===== config.mk =====
export PLATFORM = ihp-sg13g2
export DESIGN_NAME = axis_upsizer_flat
export DESIGN_NICKNAME = d
export VERILOG_FILES = /design/src/rtl/axis_upsizer_pkg.sv /design/src/rtl/axis_upsizer_if.sv /design/src/rtl/axis_upsizer.sv /design/src/flat_wrapper.sv
export SDC_FILE = /design/constraint.sdc
export NUM_CORES = 1
export LEC_CHECK = 0
export BUFFER_PORTS_ARGS = -buffer_cell sg13g2_buf_2
export CORE_MARGIN = 22
export CORE_UTILIZATION = 52
export DETAILED_ROUTE_END_ITERATION = 8
export HOLD_SLACK_MARGIN = 0.03
export PLACE_DENSITY = 0.88
export SETUP_SLACK_MARGIN = 0.15
export SKIP_CTS_REPAIR_TIMING = 1
export SLEW_MARGIN = 20
export SYNTH_ARGS = -nofsm -noshare
export SYNTH_HDL_FRONTEND = slang
export SYNTH_SLANG_ARGS = --single-unit

===== constraint.sdc =====
create_clock -name aclk -period 1.3 [get_ports aclk]
set_input_delay 0.065 -clock aclk [delete_from_list [all_inputs] [get_ports aclk]]
set_output_delay 0.065 -clock aclk [all_outputs]
set_load 0.005 [all_outputs]

===== src/rtl/axis_upsizer_pkg.sv =====
// axis_upsizer shared types and widths.
// Narrow lane type plus the power-of-two ratio helper.
package axis_upsizer_pkg;

  localparam int AXIS_NARROW_BITS = 64;
  localparam int AXI_DATA_BITS    = 512;

  typedef logic [AXIS_NARROW_BITS-1:0] narrow_t;

  function automatic bit is_pow2(input int v);
    return (v >= 2) && ((v & (v - 1)) == 0);
  endfunction

endpackage


===== src/rtl/axis_upsizer_if.sv =====
// AXI4-Stream bundle without tlast/tkeep.
// Modport m drives data, modport s consumes it.
interface axis_upsizer_if #(
  parameter int DATA_BITS = 64
) ();

  logic [DATA_BITS-1:0] tdata;
  logic                 tvalid;
  logic                 tready;

  modport m (
    output tdata,
    output tvalid,
    input  tready
  );

  modport s (
    input  tdata,
    input  tvalid,
    output tready
  );

endinterface


===== src/rtl/axis_upsizer.sv =====
// Packs RATIO narrow AXI4S beats into one wide beat.
// Flush emits a zero-padded partial word.
module axis_upsizer
  import axis_upsizer_pkg::*;
#(
  parameter  int S_BITS = AXIS_NARROW_BITS,
  parameter  int M_BITS = AXI_DATA_BITS,
  localparam int RATIO  = M_BITS / S_BITS,
  localparam int CW     = $clog2(RATIO)
) (
  input  logic          aclk,
  input  logic          aresetn,
  axis_upsizer_if.s     s_axis,
  axis_upsizer_if.m     m_axis,
  input  logic          flush,
  output logic          flush_ack,
  output logic [CW-1:0] fill_cnt
);

  if (!is_pow2(RATIO) || (M_BITS % S_BITS) != 0)
  begin : g_bad_ratio
    $error("axis_upsizer: bad width ratio");
  end

  localparam logic [CW-1:0] LAST = CW'(RATIO - 1);

  logic [CW-1:0]     fill_q, fill_d;
  logic [S_BITS-1:0] pack_q [RATIO-1];
  logic [S_BITS-1:0] pack_d [RATIO-1];
  logic [M_BITS-1:0] data_q, data_d;
  logic              vld_q, vld_d;
  logic              ack_q, ack_d;

  logic              free;
  logic              last;
  logic              s_rdy;
  logic              s_hs;
  logic              emit;
  logic [M_BITS-1:0] word;

  assign free  = !vld_q || m_axis.tready;
  assign last  = (fill_q == LAST);
  assign s_rdy = !last || free;
  assign s_hs  = s_axis.tvalid && s_rdy;

  assign s_axis.tready = s_rdy;
  assign m_axis.tvalid = vld_q;
  assign m_axis.tdata  = data_q;
  assign flush_ack     = ack_q;
  assign fill_cnt      = fill_q;

  always_comb begin
    word   = '0;
    pack_d = pack_q;
    fill_d = fill_q;
    vld_d  = vld_q && !m_axis.tready;
    data_d = data_q;
    ack_d  = flush && free;
    emit   = (s_hs && last) ||
             (flush && free && (s_hs || fill_q != '0));

    for (int i = 0; i < RATIO - 1; i++) begin
      if (CW'(i) < fill_q)
        word[i*S_BITS +: S_BITS] = pack_q[i];
    end
    if (s_hs)
      word[fill_q*S_BITS +: S_BITS] = s_axis.tdata;

    if (s_hs && !last)
      pack_d[fill_q] = s_axis.tdata;

    if (emit) begin
      fill_d = '0;
      vld_d  = 1'b1;
      data_d = word;
    end else if (s_hs) begin
      fill_d = fill_q + CW'(1);
    end
  end

  always_ff @(posedge aclk or negedge aresetn) begin
    if (!aresetn) begin
      fill_q <= '0;
      data_q <= '0;
      vld_q  <= 1'b0;
      ack_q  <= 1'b0;
      for (int i = 0; i < RATIO - 1; i++)
        pack_q[i] <= '0;
    end else begin
      fill_q <= fill_d;
      data_q <= data_d;
      vld_q  <= vld_d;
      ack_q  <= ack_d;
      pack_q <= pack_d;
    end
  end

endmodule


===== src/flat_wrapper.sv =====
// flat-port wrapper written by rule: the top's interface ports become plain ports
module axis_upsizer_flat import axis_upsizer_pkg::*;
#(
  parameter  int S_BITS = AXIS_NARROW_BITS,
  parameter  int M_BITS = AXI_DATA_BITS,
  localparam int RATIO  = M_BITS / S_BITS,
  localparam int CW     = $clog2(RATIO)
)
  (aclk, aresetn, flush, flush_ack, fill_cnt, s_axis_tdata, s_axis_tvalid, s_axis_tready, m_axis_tdata, m_axis_tvalid, m_axis_tready);
  axis_upsizer_if #(.DATA_BITS(64)) s_axis_i ();
  axis_upsizer_if #(.DATA_BITS(512)) m_axis_i ();
  input  logic aclk;
  input  logic aresetn;
  input  logic flush;
  output logic flush_ack;
  output logic [CW-1:0] fill_cnt;
  input wire logic [$bits(s_axis_i.tdata)-1:0] s_axis_tdata;
  input wire logic [$bits(s_axis_i.tvalid)-1:0] s_axis_tvalid;
  output wire logic [$bits(s_axis_i.tready)-1:0] s_axis_tready;
  output wire logic [$bits(m_axis_i.tdata)-1:0] m_axis_tdata;
  output wire logic [$bits(m_axis_i.tvalid)-1:0] m_axis_tvalid;
  input wire logic [$bits(m_axis_i.tready)-1:0] m_axis_tready;
  assign s_axis_i.tdata = s_axis_tdata;
  assign s_axis_i.tvalid = s_axis_tvalid;
  assign s_axis_tready = s_axis_i.tready;
  assign m_axis_tdata = m_axis_i.tdata;
  assign m_axis_tvalid = m_axis_i.tvalid;
  assign m_axis_i.tready = m_axis_tready;
  axis_upsizer #(.S_BITS(S_BITS), .M_BITS(M_BITS)) u_core (.aclk(aclk), .aresetn(aresetn), .s_axis(s_axis_i), .m_axis(m_axis_i), .flush(flush), .flush_ack(flush_ack), .fill_cnt(fill_cnt));
endmodule

==> impl_metrics.toml, run 1 <==
[global_routing]
grt_max_degree = 17
grt_pass1_wl_um = 307000
grt_pass1_vias = 36600
grt_usage_pct = 14.2
antenna_found_initial = 0
grt-ovfl-total = 0

[synth]
syn_area_um2 = 78900
synth_top_area_share_pct = 59.9
yosys.area_share.simple_pct = 9.64
yosysTopAreaCell = "dfrbpq_1"
yosysSeqAreaShare_pct = 59.9
syn-num-nets = 3989
synthMuxAreaShare_pct = 8.83
synthTopCellsByArea = "dfrbpq_1 60%, mux2_1 8.8%, o21ai_1 7.4%"
ys_warn_count = 1
ys_ff_latch = 965
synth_comb_area_leader = "compound AO/OA/AOI/OAI gates"
ys_types = 26
synth_compound_area_share_pct = 15.0
synth-xor-area-share_pct = 0
syn_avg_cell_area_um2 = 20.1
synth_cells = 3920

[timing]
drv_fanout = 1
setup_slack_ns = -0.166
slew_headroom_pct = 83.6
tightest_slew_ns = 0.412
finalMaxSlewViolations = 0
finalClockSkew_ns = 0.0127
post-route-period-util_pct = 113
setup_viol = 248
finalHoldViolations = 0
max_freq_ghz = 0.682
rsz0062_at_grt = "true"
timing.final.crit_period_ns = 1.47

[cells_and_area]
layout.cells.non_filler = 5335
multi_input_area_um2 = 26800
num_antenna_cells = 0
fin_nets = 5398
fillCellCount = 5813
fin_util_pct = 68.3
seqCellArea_um2 = 47300
final_layout_size_suffix_gt1_share_pct = 27.3
area_growth_pct = 30.0

[route]
routedWlPerCell_um = 44.0
wirelength_um = 235000
vias = 39600
drc = 0
drtIter0Drc = 3863
vias_per_cell = 7.42
ant_nets = 0
drtPass1Iterations = 5

[die]
dieArea_um2 = 188000
io_pins = 587
rows = 102
taps = 0
die_h_um = 433
die_x_um = 433
initial_utilization_pct = 52.6
core_area_um2 = 150000

[placed_design]
place_ws_ns = -0.229
dp_hpwl_um = 160000
port_buffers = 586
placed_cells_incl_taps = 5048
gp_congestion = 0.608

[run_status]
failed_checks = "fanout limit, setup timing"
status = "finished with violations"

[power]
clkPwrFrac_pct = 30.4
p_seq_share_pct = 54.7
p_sw_w = 0.0204
internal_power_w = 0.0775
power.leakage_nw = 4070
ir_drop_v = 0.0357
switching_share_pct = 20.8
comb_power_share_pct = 15.0
power_w = 0.0979
p_per_area_nw_per_um2 = 954

[clock_tree]
clock_path_buffers = 4
cts_tree = "done"
clk_pin_slew_ns = 0.03
clock_latency_ns = 0.41
cts_sinks = 965
h-tree-depth = 5
cts_made_buffers = 170
clockRootBuffer = "buf_16"

[critical_path]
arrival_ns = 1.73
critPathKind = "reg -> reg"
cp.required_ns = 1.57
start_kind = "register"
worstSetupEndpointType = "register"
rr_worst_depth = 9
cp_max_fo = 7

[run]
cap_violations = 0

[min_path]
min_path_type = "in -> async"
==> layout by cell type (no fill, tap or decap), drive strengths merged <==
cell,n
nor3,1
mux2,384
o21ai,640
a221oi,65
nand3,259
nor2b,132
a22oi,128
and3,1
or2,2
nand3b,1
dlygate4sd3,67
nand2b,3
a21oi,133
a21o,193
nand2,327
nor2,131
buf,1768
dfrbpq,965
and2,69
or3,1
or4,1
inv,64
==> Yosys cell counts <==
library cell	instances
a21o_1	193
a21oi_1	133
a221oi_1	65
a22oi_1	128
and2_1	69
and3_2	1
buf_1	200
buf_16	16
buf_2	120
buf_4	40
buf_8	44
dfrbpq_1	965
inv_1	64
mux2_1	384
nand2_1	327
nand2b_1	3
nand3_1	259
nand3b_1	1
nor2_1	131
nor2b_1	131
nor2b_2	1
nor3_1	1
o21ai_1	640
or2_1	2
or3_1	1
or4_1	1
==> kinds of logic after synthesis <==
| group | Yosys count |
|---|---|
| mux | 384 |
| simple gates | 928 |
| flops | 965 |
| buf+inv | 484 |
| compound gates | 1159 |
==> state kept, by name, summed over array words and instances, names as in the netlist <==
| name | cells |
|---|---|
| u_core.flush_ack | 1 |
| u_core.fill_cnt | 3 |
| u_core.m_axis.tvalid | 1 |
| u_core.pack_q | 448 |
| u_core.m_axis.tdata | 512 |
==> critical path: stages (launching register included) <==
cell	delay, ns
dfrbpq_2	0.21
buf_8	0.08
and2_2	0.12
nand3_1	0.11
buf_4	0.13
buf_8	0.09
buf_16	0.08
buf_4	0.09
a221oi_1	0.31
a21oi_1	0.10
==> path summary, 6_finish.rpt <==
kind / startpoint / end / slack, ns
worst max-delay path: u_core.fill_cnt[2]$_DFFE_PN0P_ / u_core.m_axis.tdata[37]$_DFFE_PN0P_ / -0.17
worst min-delay path: aresetn / u_core.m_axis.tdata[270]$_DFFE_PN0P_ / 0.08
worst max register to register: u_core.fill_cnt[2]$_DFFE_PN0P_ / u_core.m_axis.tdata[37]$_DFFE_PN0P_ / -0.17
worst min register to register: u_core.m_axis.tdata[302]$_DFFE_PN0P_ / u_core.m_axis.tdata[302]$_DFFE_PN0P_ / 0.29
max in group asynchronous: aresetn / u_core.pack_q[381]$_DFFE_PN0P_ / 0.70
min in group aclk: s_axis_tvalid / u_core.fill_cnt[1]$_DFFE_PN0P_ / 0.16
==> metal layers <==
layer / vias up / global-route usage, % / part of all wire, % / wire length, µm
Metal5: - / 0.0269 / 0.33 / 769
Metal1: 17400 / - / - / -
Metal3: 2778 / 23.5 / 43 / 102000
Metal4: 69 / 1.06 / 8.9 / 21000
Metal2: 19400 / 33.2 / 47 / 111000
==> per-stage QoR <==
stage	area (µm²)	hold slack, ns	setup TNS (ns)
floorplan	79200	0.162	0
CTS	98600	-0.198	-23.76
detailed placement	90600	0.268	-25.14
global placement	90500	0.266	-8.77
finish	103000	0.0775	-9.34
global route	103000	0.0328	-25.73
==> cell type report <==
cell class	count	share of cell area (%)
timing repair buffer	1657	19.6
sequential	965	46.1
clock buffer	178	7.85
inverter	64	0.340
multi-input combinational	2471	26.1
==> power by group through the flow <==
stage	registers (W)	logic [W]	clock network [W]
final	0.0535	0.0147	0.0297
after global routing	0.0539	0.0156	0.0306
after global placement	0.0530	0.0122	0
after floorplan	0.0524	0.00730	0
after CTS	0.0532	0.0131	0.0293
after detailed placement	0.0533	0.0128	0
Power figures use the tool's default switching activity.
==> run 2: changes to the inputs <==
--- a/config.mk
+++ b/config.mk
@@ -9,7 +9,7 @@
 export CORE_MARGIN = 22
 export CORE_UTILIZATION = 52
 export DETAILED_ROUTE_END_ITERATION = 8
-export HOLD_SLACK_MARGIN = 0.03
+export HOLD_SLACK_MARGIN = 0.15
 export PLACE_DENSITY = 0.88
 export SETUP_SLACK_MARGIN = 0.15
 export SKIP_CTS_REPAIR_TIMING = 1
==> run 2 against run 1 <==
  * The run still ends with fanout limit, setup timing unresolved
  * Maximum frequency is 0.56% lower
  * Flip-flop and latch count unchanged
  * Wire length about the same
  * First-iteration DRC count is 1.3% lower
  * Cell count about the same
  * Power barely moved
  * Die area stayed put
  * Sequential share of layout area barely moved
  * Critical endpoint unchanged
==> impl_metrics.toml, run 2 (synthesized netlist as in run 1, its figures left out) <==
[timing]
setup_viol = 241
timing.final.crit_period_ns = 1.47
drv_fanout = 1
rsz0062_at_grt = "true"
finalHoldViolations = 0
slew_headroom_pct = 85.5
finalMaxSlewViolations = 0
whs_ns = 0.172
setup_slack_ns = -0.174
tightest_slew_ns = 0.364
max_freq_ghz = 0.678
finalClockSkew_ns = 0.0136
post-route-period-util_pct = 113

[die]
initial_utilization_pct = 52.6
die_h_um = 433
core_area_um2 = 150000
io_pins = 587
dieArea_um2 = 188000
die_x_um = 433
taps = 0
rows = 102

[critical_path]
crit_chain = "buf_8 -> and2_2 -> nand3_1 -> buf_4 -> buf_8 -> buf_16 -> buf_4 -> a221oi_1 -> a21oi_1"
cpPeakStageDelay_ns = 0.32
critPathBufInv = 5
rr_worst_depth = 9
crit_family = "buffers and inverters"
crit_path_top_delay_cell = "a221oi_1"
worstSetupEndpointType = "register"
start_kind = "register"
arrival_ns = 1.74
crit_start = "u_core.fill_cnt[2]$_DFFE_PN0P_"
r2r_setup_slack_ns = -0.17
cp_max_fo = 7
critical_path_depth = 9
r2r-start = "u_core.fill_cnt[2]$_DFFE_PN0P_"
endpoint = "u_core.m_axis.tdata[37]$_DFFE_PN0P_"
worstReg2RegEnd = "u_core.m_axis.tdata[37]$_DFFE_PN0P_"
critPathKind = "reg -> reg"
cp.required_ns = 1.57

[run]
cap_violations = 0

[placed_design]
dp_hpwl_um = 160000
postPlaceCellArea_um2 = 90600
port_buffers = 586
gp_congestion = 0.608

[power]
comb_power_share_pct = 15.0
ir_drop_v = 0.0357
internal_power_w = 0.0775
p_per_area_nw_per_um2 = 954
power.leakage_nw = 4070
p_seq_share_pct = 54.7
switching_share_pct = 20.8
clkPwrFrac_pct = 30.4
p_sw_w = 0.0204

[global_routing]
grt_max_degree = 17
antenna_found_initial = 0
use_metal2_pct = 33.2
grt-ovfl-total = 0
top_usage_layer = "Metal2"
grt_usage_pct = 14.2
grt_pass1_vias = 36600
grt_util_metal3_pct = 23.5
metal4_usage_pct = 1.06
grt_pass1_wl_um = 307000

[cells_and_area]
num_antenna_cells = 0
layout_common_cells = "962 x dfrbpq_1, 776 x buf_2, 640 x o21ai_1"
area_growth_pct = 30.1
fin_util_pct = 68.4
layout_commonest_cell = "dfrbpq_1"
stdcell_area_um2 = 103000
largest_reg_flops = 512
fillCellCount = 5809
final_layout_size_suffix_gt1_share_pct = 27.3
fin_nets = 5400

[clock_tree]
clock_path_buffers = 4
clockRootBuffer = "buf_16"
clock_latency_ns = 0.41
cts_tree = "done"
h-tree-depth = 5
cts_made_buffers = 170
cts_sinks = 965
clk_pin_slew_ns = 0.03

[route]
drtPass1Iterations = 5
vias = 39600
routedWlPerCell_um = 44.0
drtIter0Drc = 3814
wirelength_um = 235000
ant_nets = 0
drc = 0
vias_per_cell = 7.42

[min_path]
min_path_type = "in -> reg"

[run_status]
failed_checks = "fanout limit, setup timing"
status = "finished with violations"
run 2: cell type report:
type,count,area (µm²),area share [%]
inverter,64,348,0.340
multi-input combinational,2471,26800,26.1
timing repair buffer,1659,20100,19.6
sequential,965,47300,46.1
clock buffer,178,8050,7.85
run 2: per-layer routing:
| layer | vias up | routed length, µm | share of wire, % |
|---|---|---|---|
| Metal1 | 17400 | - | - |
| Metal3 | 2866 | 102000 | 43 |
| Metal2 | 19300 | 110000 | 47 |
| Metal5 | - | 947 | 0.40 |
| Metal4 | 94 | 21500 | 9.1 |
run 2: per-stage QoR:
stage | setup WS, ns | TNS [ns] | cells | total power (W)
finish | -0.174 | -9.23 | 5337 | 0.0979
global route | -0.183 | -25.98 | 5337 | 0.100
CTS | -0.308 | -23.76 | 5226 | 0.0956
floorplan | 0.0619 | 0 | 3920 | 0.0597
global placement | -0.0928 | -8.77 | 5042 | 0.0652
detailed placement | -0.229 | -25.14 | 5048 | 0.0661
run 2: tightest hold or removal path: cells and delay by family:
kind | cells | cell delay, ns
compound gates | 1 | 0.04
simple gates | 2 | 0.20
buf+inv | 2 | 0.22
run 2: worst min-delay path by stage:
stage,start,endpoint,slack (ns),cells after the start
2_1_floorplan,aresetn,u_core.flush_ack$_DFF_PN0_,0.16,0
3_3_place_gp,flush,u_core.fill_cnt[1]$_DFFE_PN0P_,0.27,2
3_5_place_dp,flush,u_core.fill_cnt[1]$_DFFE_PN0P_,0.27,2
4_1_cts,flush,u_core.flush_ack$_DFF_PN0_,-0.20,2
5_1_grt,s_axis_tvalid,u_core.fill_cnt[1]$_DFFE_PN0P_,0.11,5
6_report,s_axis_tvalid,u_core.fill_cnt[1]$_DFFE_PN0P_,0.17,5
run 2: power groups by stage:
stage / Clock (W) / Combinational, W / Sequential, W
after floorplan: 0 / 0.00730 / 0.0524
after global placement: 0 / 0.0122 / 0.0530
after detailed placement: 0 / 0.0128 / 0.0533
after CTS: 0.0293 / 0.0131 / 0.0532
after global routing: 0.0306 / 0.0156 / 0.0539
final: 0.0297 / 0.0147 / 0.0535
==> run 3: changes to the inputs <==
--- a/config.mk
+++ b/config.mk
@@ -7,10 +7,11 @@
 export LEC_CHECK = 0
 export BUFFER_PORTS_ARGS = -buffer_cell sg13g2_buf_2
 export CORE_MARGIN = 22
-export CORE_UTILIZATION = 52
+export CORE_UTILIZATION = 58
 export DETAILED_ROUTE_END_ITERATION = 8
 export HOLD_SLACK_MARGIN = 0.15
-export PLACE_DENSITY = 0.88
+export PLACE_DENSITY = 0.93
+export RECOVER_POWER = 25
 export SETUP_SLACK_MARGIN = 0.15
 export SKIP_CTS_REPAIR_TIMING = 1
 export SLEW_MARGIN = 20
==> constraint.sdc (replaced) <==
create_clock -name aclk -period 1.65 [get_ports aclk]
set_input_delay 0.0825 -clock aclk [delete_from_list [all_inputs] [get_ports aclk]]
set_output_delay 0.0825 -clock aclk [all_outputs]
set_load 0.005 [all_outputs]
==> run 3 against run 2 <==
  * The flow finishes with violations (fanout limit)
  * Hold slack improved by 0.0094 ns
  * Cell area shrank 6.8%
  * Die area decreased by 9.3%
  * Power fell by 23%
  * Sequential power shrank 21%
  * Clock power shrank 22%
  * Via count shrank 2.2%
  * Flip-flop and latch count unchanged
  * Combinational power fell by 33%
  * Largest cell class unchanged
==> impl_metrics.toml, run 3 (synthesized netlist as in run 1, its figures left out) <==
[cells_and_area]
largest_reg_flops = 512
fin_util_pct = 70.7
area_growth_pct = 21.2
layout.cells.non_filler = 5170
layout_commonest_cell = "dfrbpq_1"
final_layout_size_suffix_gt1_share_pct = 19.3
fin_nets = 5233
layout_common_cells = "965 x dfrbpq_1, 743 x buf_2, 640 x o21ai_1"
num_antenna_cells = 0

[placed_design]
dp_hpwl_um = 156000
port_buffers = 586
place_ws_ns = -0.0337
placed_cells_incl_taps = 4914
gp_congestion = 0.612

[power]
ir_drop_v = 0.0272
p_per_area_nw_per_um2 = 789
power_w = 0.0754
power.leakage_nw = 3400

[global_routing]
grt_usage_pct = 15.7
metal4_usage_pct = 1.83
grt_pass1_wl_um = 309000
grt-ovfl-total = 0
use_metal2_pct = 37.3
grt_max_degree = 17
top_usage_layer = "Metal2"
grt_util_metal3_pct = 25.1
grt_pass1_vias = 36600
antenna_found_initial = 1

[route]
dr_wl_metal3_um = 97300
wl_metal2_um = 102000
wirelength_um = 222000
ant_nets = 0
drtPass1Iterations = 5
drtIter0Drc = 3990
drc = 0
routedWlPerCell_um = 42.9
vias = 38800
vias_per_cell = 7.50
wl_metal4_um = 21600

[timing]
finalMaxSlewViolations = 0
setup_slack_ns = 0.117
max_freq_ghz = 0.652
setup_viol = 0
drv_fanout = 1
post-route-period-util_pct = 92.9
timing.final.crit_period_ns = 1.53
finalClockSkew_ns = 0.0160
finalHoldViolations = 0
tightest_slew_ns = 0.486
slew_headroom_pct = 80.6
rsz0062_at_grt = "true"

[clock_tree]
h-tree-depth = 5
clk_pin_slew_ns = 0.03
clockRootBuffer = "buf_16"
clock_latency_ns = 0.41
cts_tree = "done"
cts_sinks = 965
cts_made_buffers = 170
clock_path_buffers = 4

[critical_path]
start_kind = "register"
cp.required_ns = 1.89
rr_worst_depth = 9
r2r-start = "u_core.fill_cnt[0]$_DFFE_PN0P_"
cp_max_fo = 8
arrival_ns = 1.77
worstSetupEndpointType = "register"
critPathKind = "reg -> reg"
crit_start = "u_core.fill_cnt[0]$_DFFE_PN0P_"

[die]
io_pins = 587
rows = 97
initial_utilization_pct = 58.4
core_area_um2 = 135000
dieArea_um2 = 170000
die_x_um = 413
taps = 0
die_h_um = 413

[min_path]
hold_depth = 4
hold_start = "s_axis_tvalid"
min_path_type = "in -> reg"

[run_status]
status = "finished with violations"
failed_checks = "fanout limit"

[run]
cap_violations = 0
-- run 3: cell types whose count changed in the layout (fill, tap and decap cells not counted), moves of 34 or more --
| cell | previous run | this run |
|---|---|---|
| a21oi_1 | 98 | 132 |
| buf_8 | 205 | 24 |
| buf_4 | 155 | 40 |
| buf_1 | 413 | 615 |
| buf_16 | 219 | 177 |
| nor2_2 | 42 | 5 |
| nor2_1 | 89 | 126 |
| a21oi_2 | 35 | 1 |
-- run 3: area by class of cell --
cell class	instances	area [µm²]
inverters	64	348
repair buffers	1492	13500
flip-flops and latches	965	47300
clock buffers	178	8050
fillers	5075	39600
multi-input cells	2471	26400
-- run 3: final timing paths --
check | slack [ns] | endpoint
min in group asynchronous | 0.46 | u_core.m_axis.tdata[134]$_DFFE_PN0P_
max in group asynchronous | 0.21 | u_core.m_axis.tdata[308]$_DFFE_PN0P_
worst min register to register | 0.29 | u_core.m_axis.tdata[238]$_DFFE_PN0P_
worst max register to register | 0.12 | u_core.m_axis.tdata[225]$_DFFE_PN0P_
worst min-delay path | 0.18 | u_core.fill_cnt[2]$_DFFE_PN0P_
worst max-delay path | 0.12 | u_core.m_axis.tdata[225]$_DFFE_PN0P_
-- run 3: worst max-delay path: stages, from the launching register on --
cell,delay [ns]
dfrbpq_1,0.20
and2_2,0.13
nand3_1,0.07
buf_1,0.11
buf_8,0.11
buf_1,0.19
buf_2,0.18
buf_1,0.14
nand3_1,0.14
o21ai_1,0.11
-- run 3: power breakdown --
part / internal [W] / switching, W
registers: 0.0397 / 0.00248
clock network: 0.0157 / 0.00768
logic: 0.00454 / 0.00537
total: 0.0599 / 0.0155
-- run 3: routing by layer --
layer	part of all wire (%)	up-vias
Metal1	-	17000
Metal5	0.37	-
Metal2	46	18800
Metal3	44	2883
Metal4	9.7	86
-- run 3: through the flow --
step	TNS [ns]	hold WS, ns	cell area [µm²]
floorplan	0	0.180	78900
global placement	0	0.271	86100
detailed placement	-0.0593	0.277	86100
CTS	-0.0300	-0.154	94200
global route	0	0.156	95600
finish	0	0.182	95600
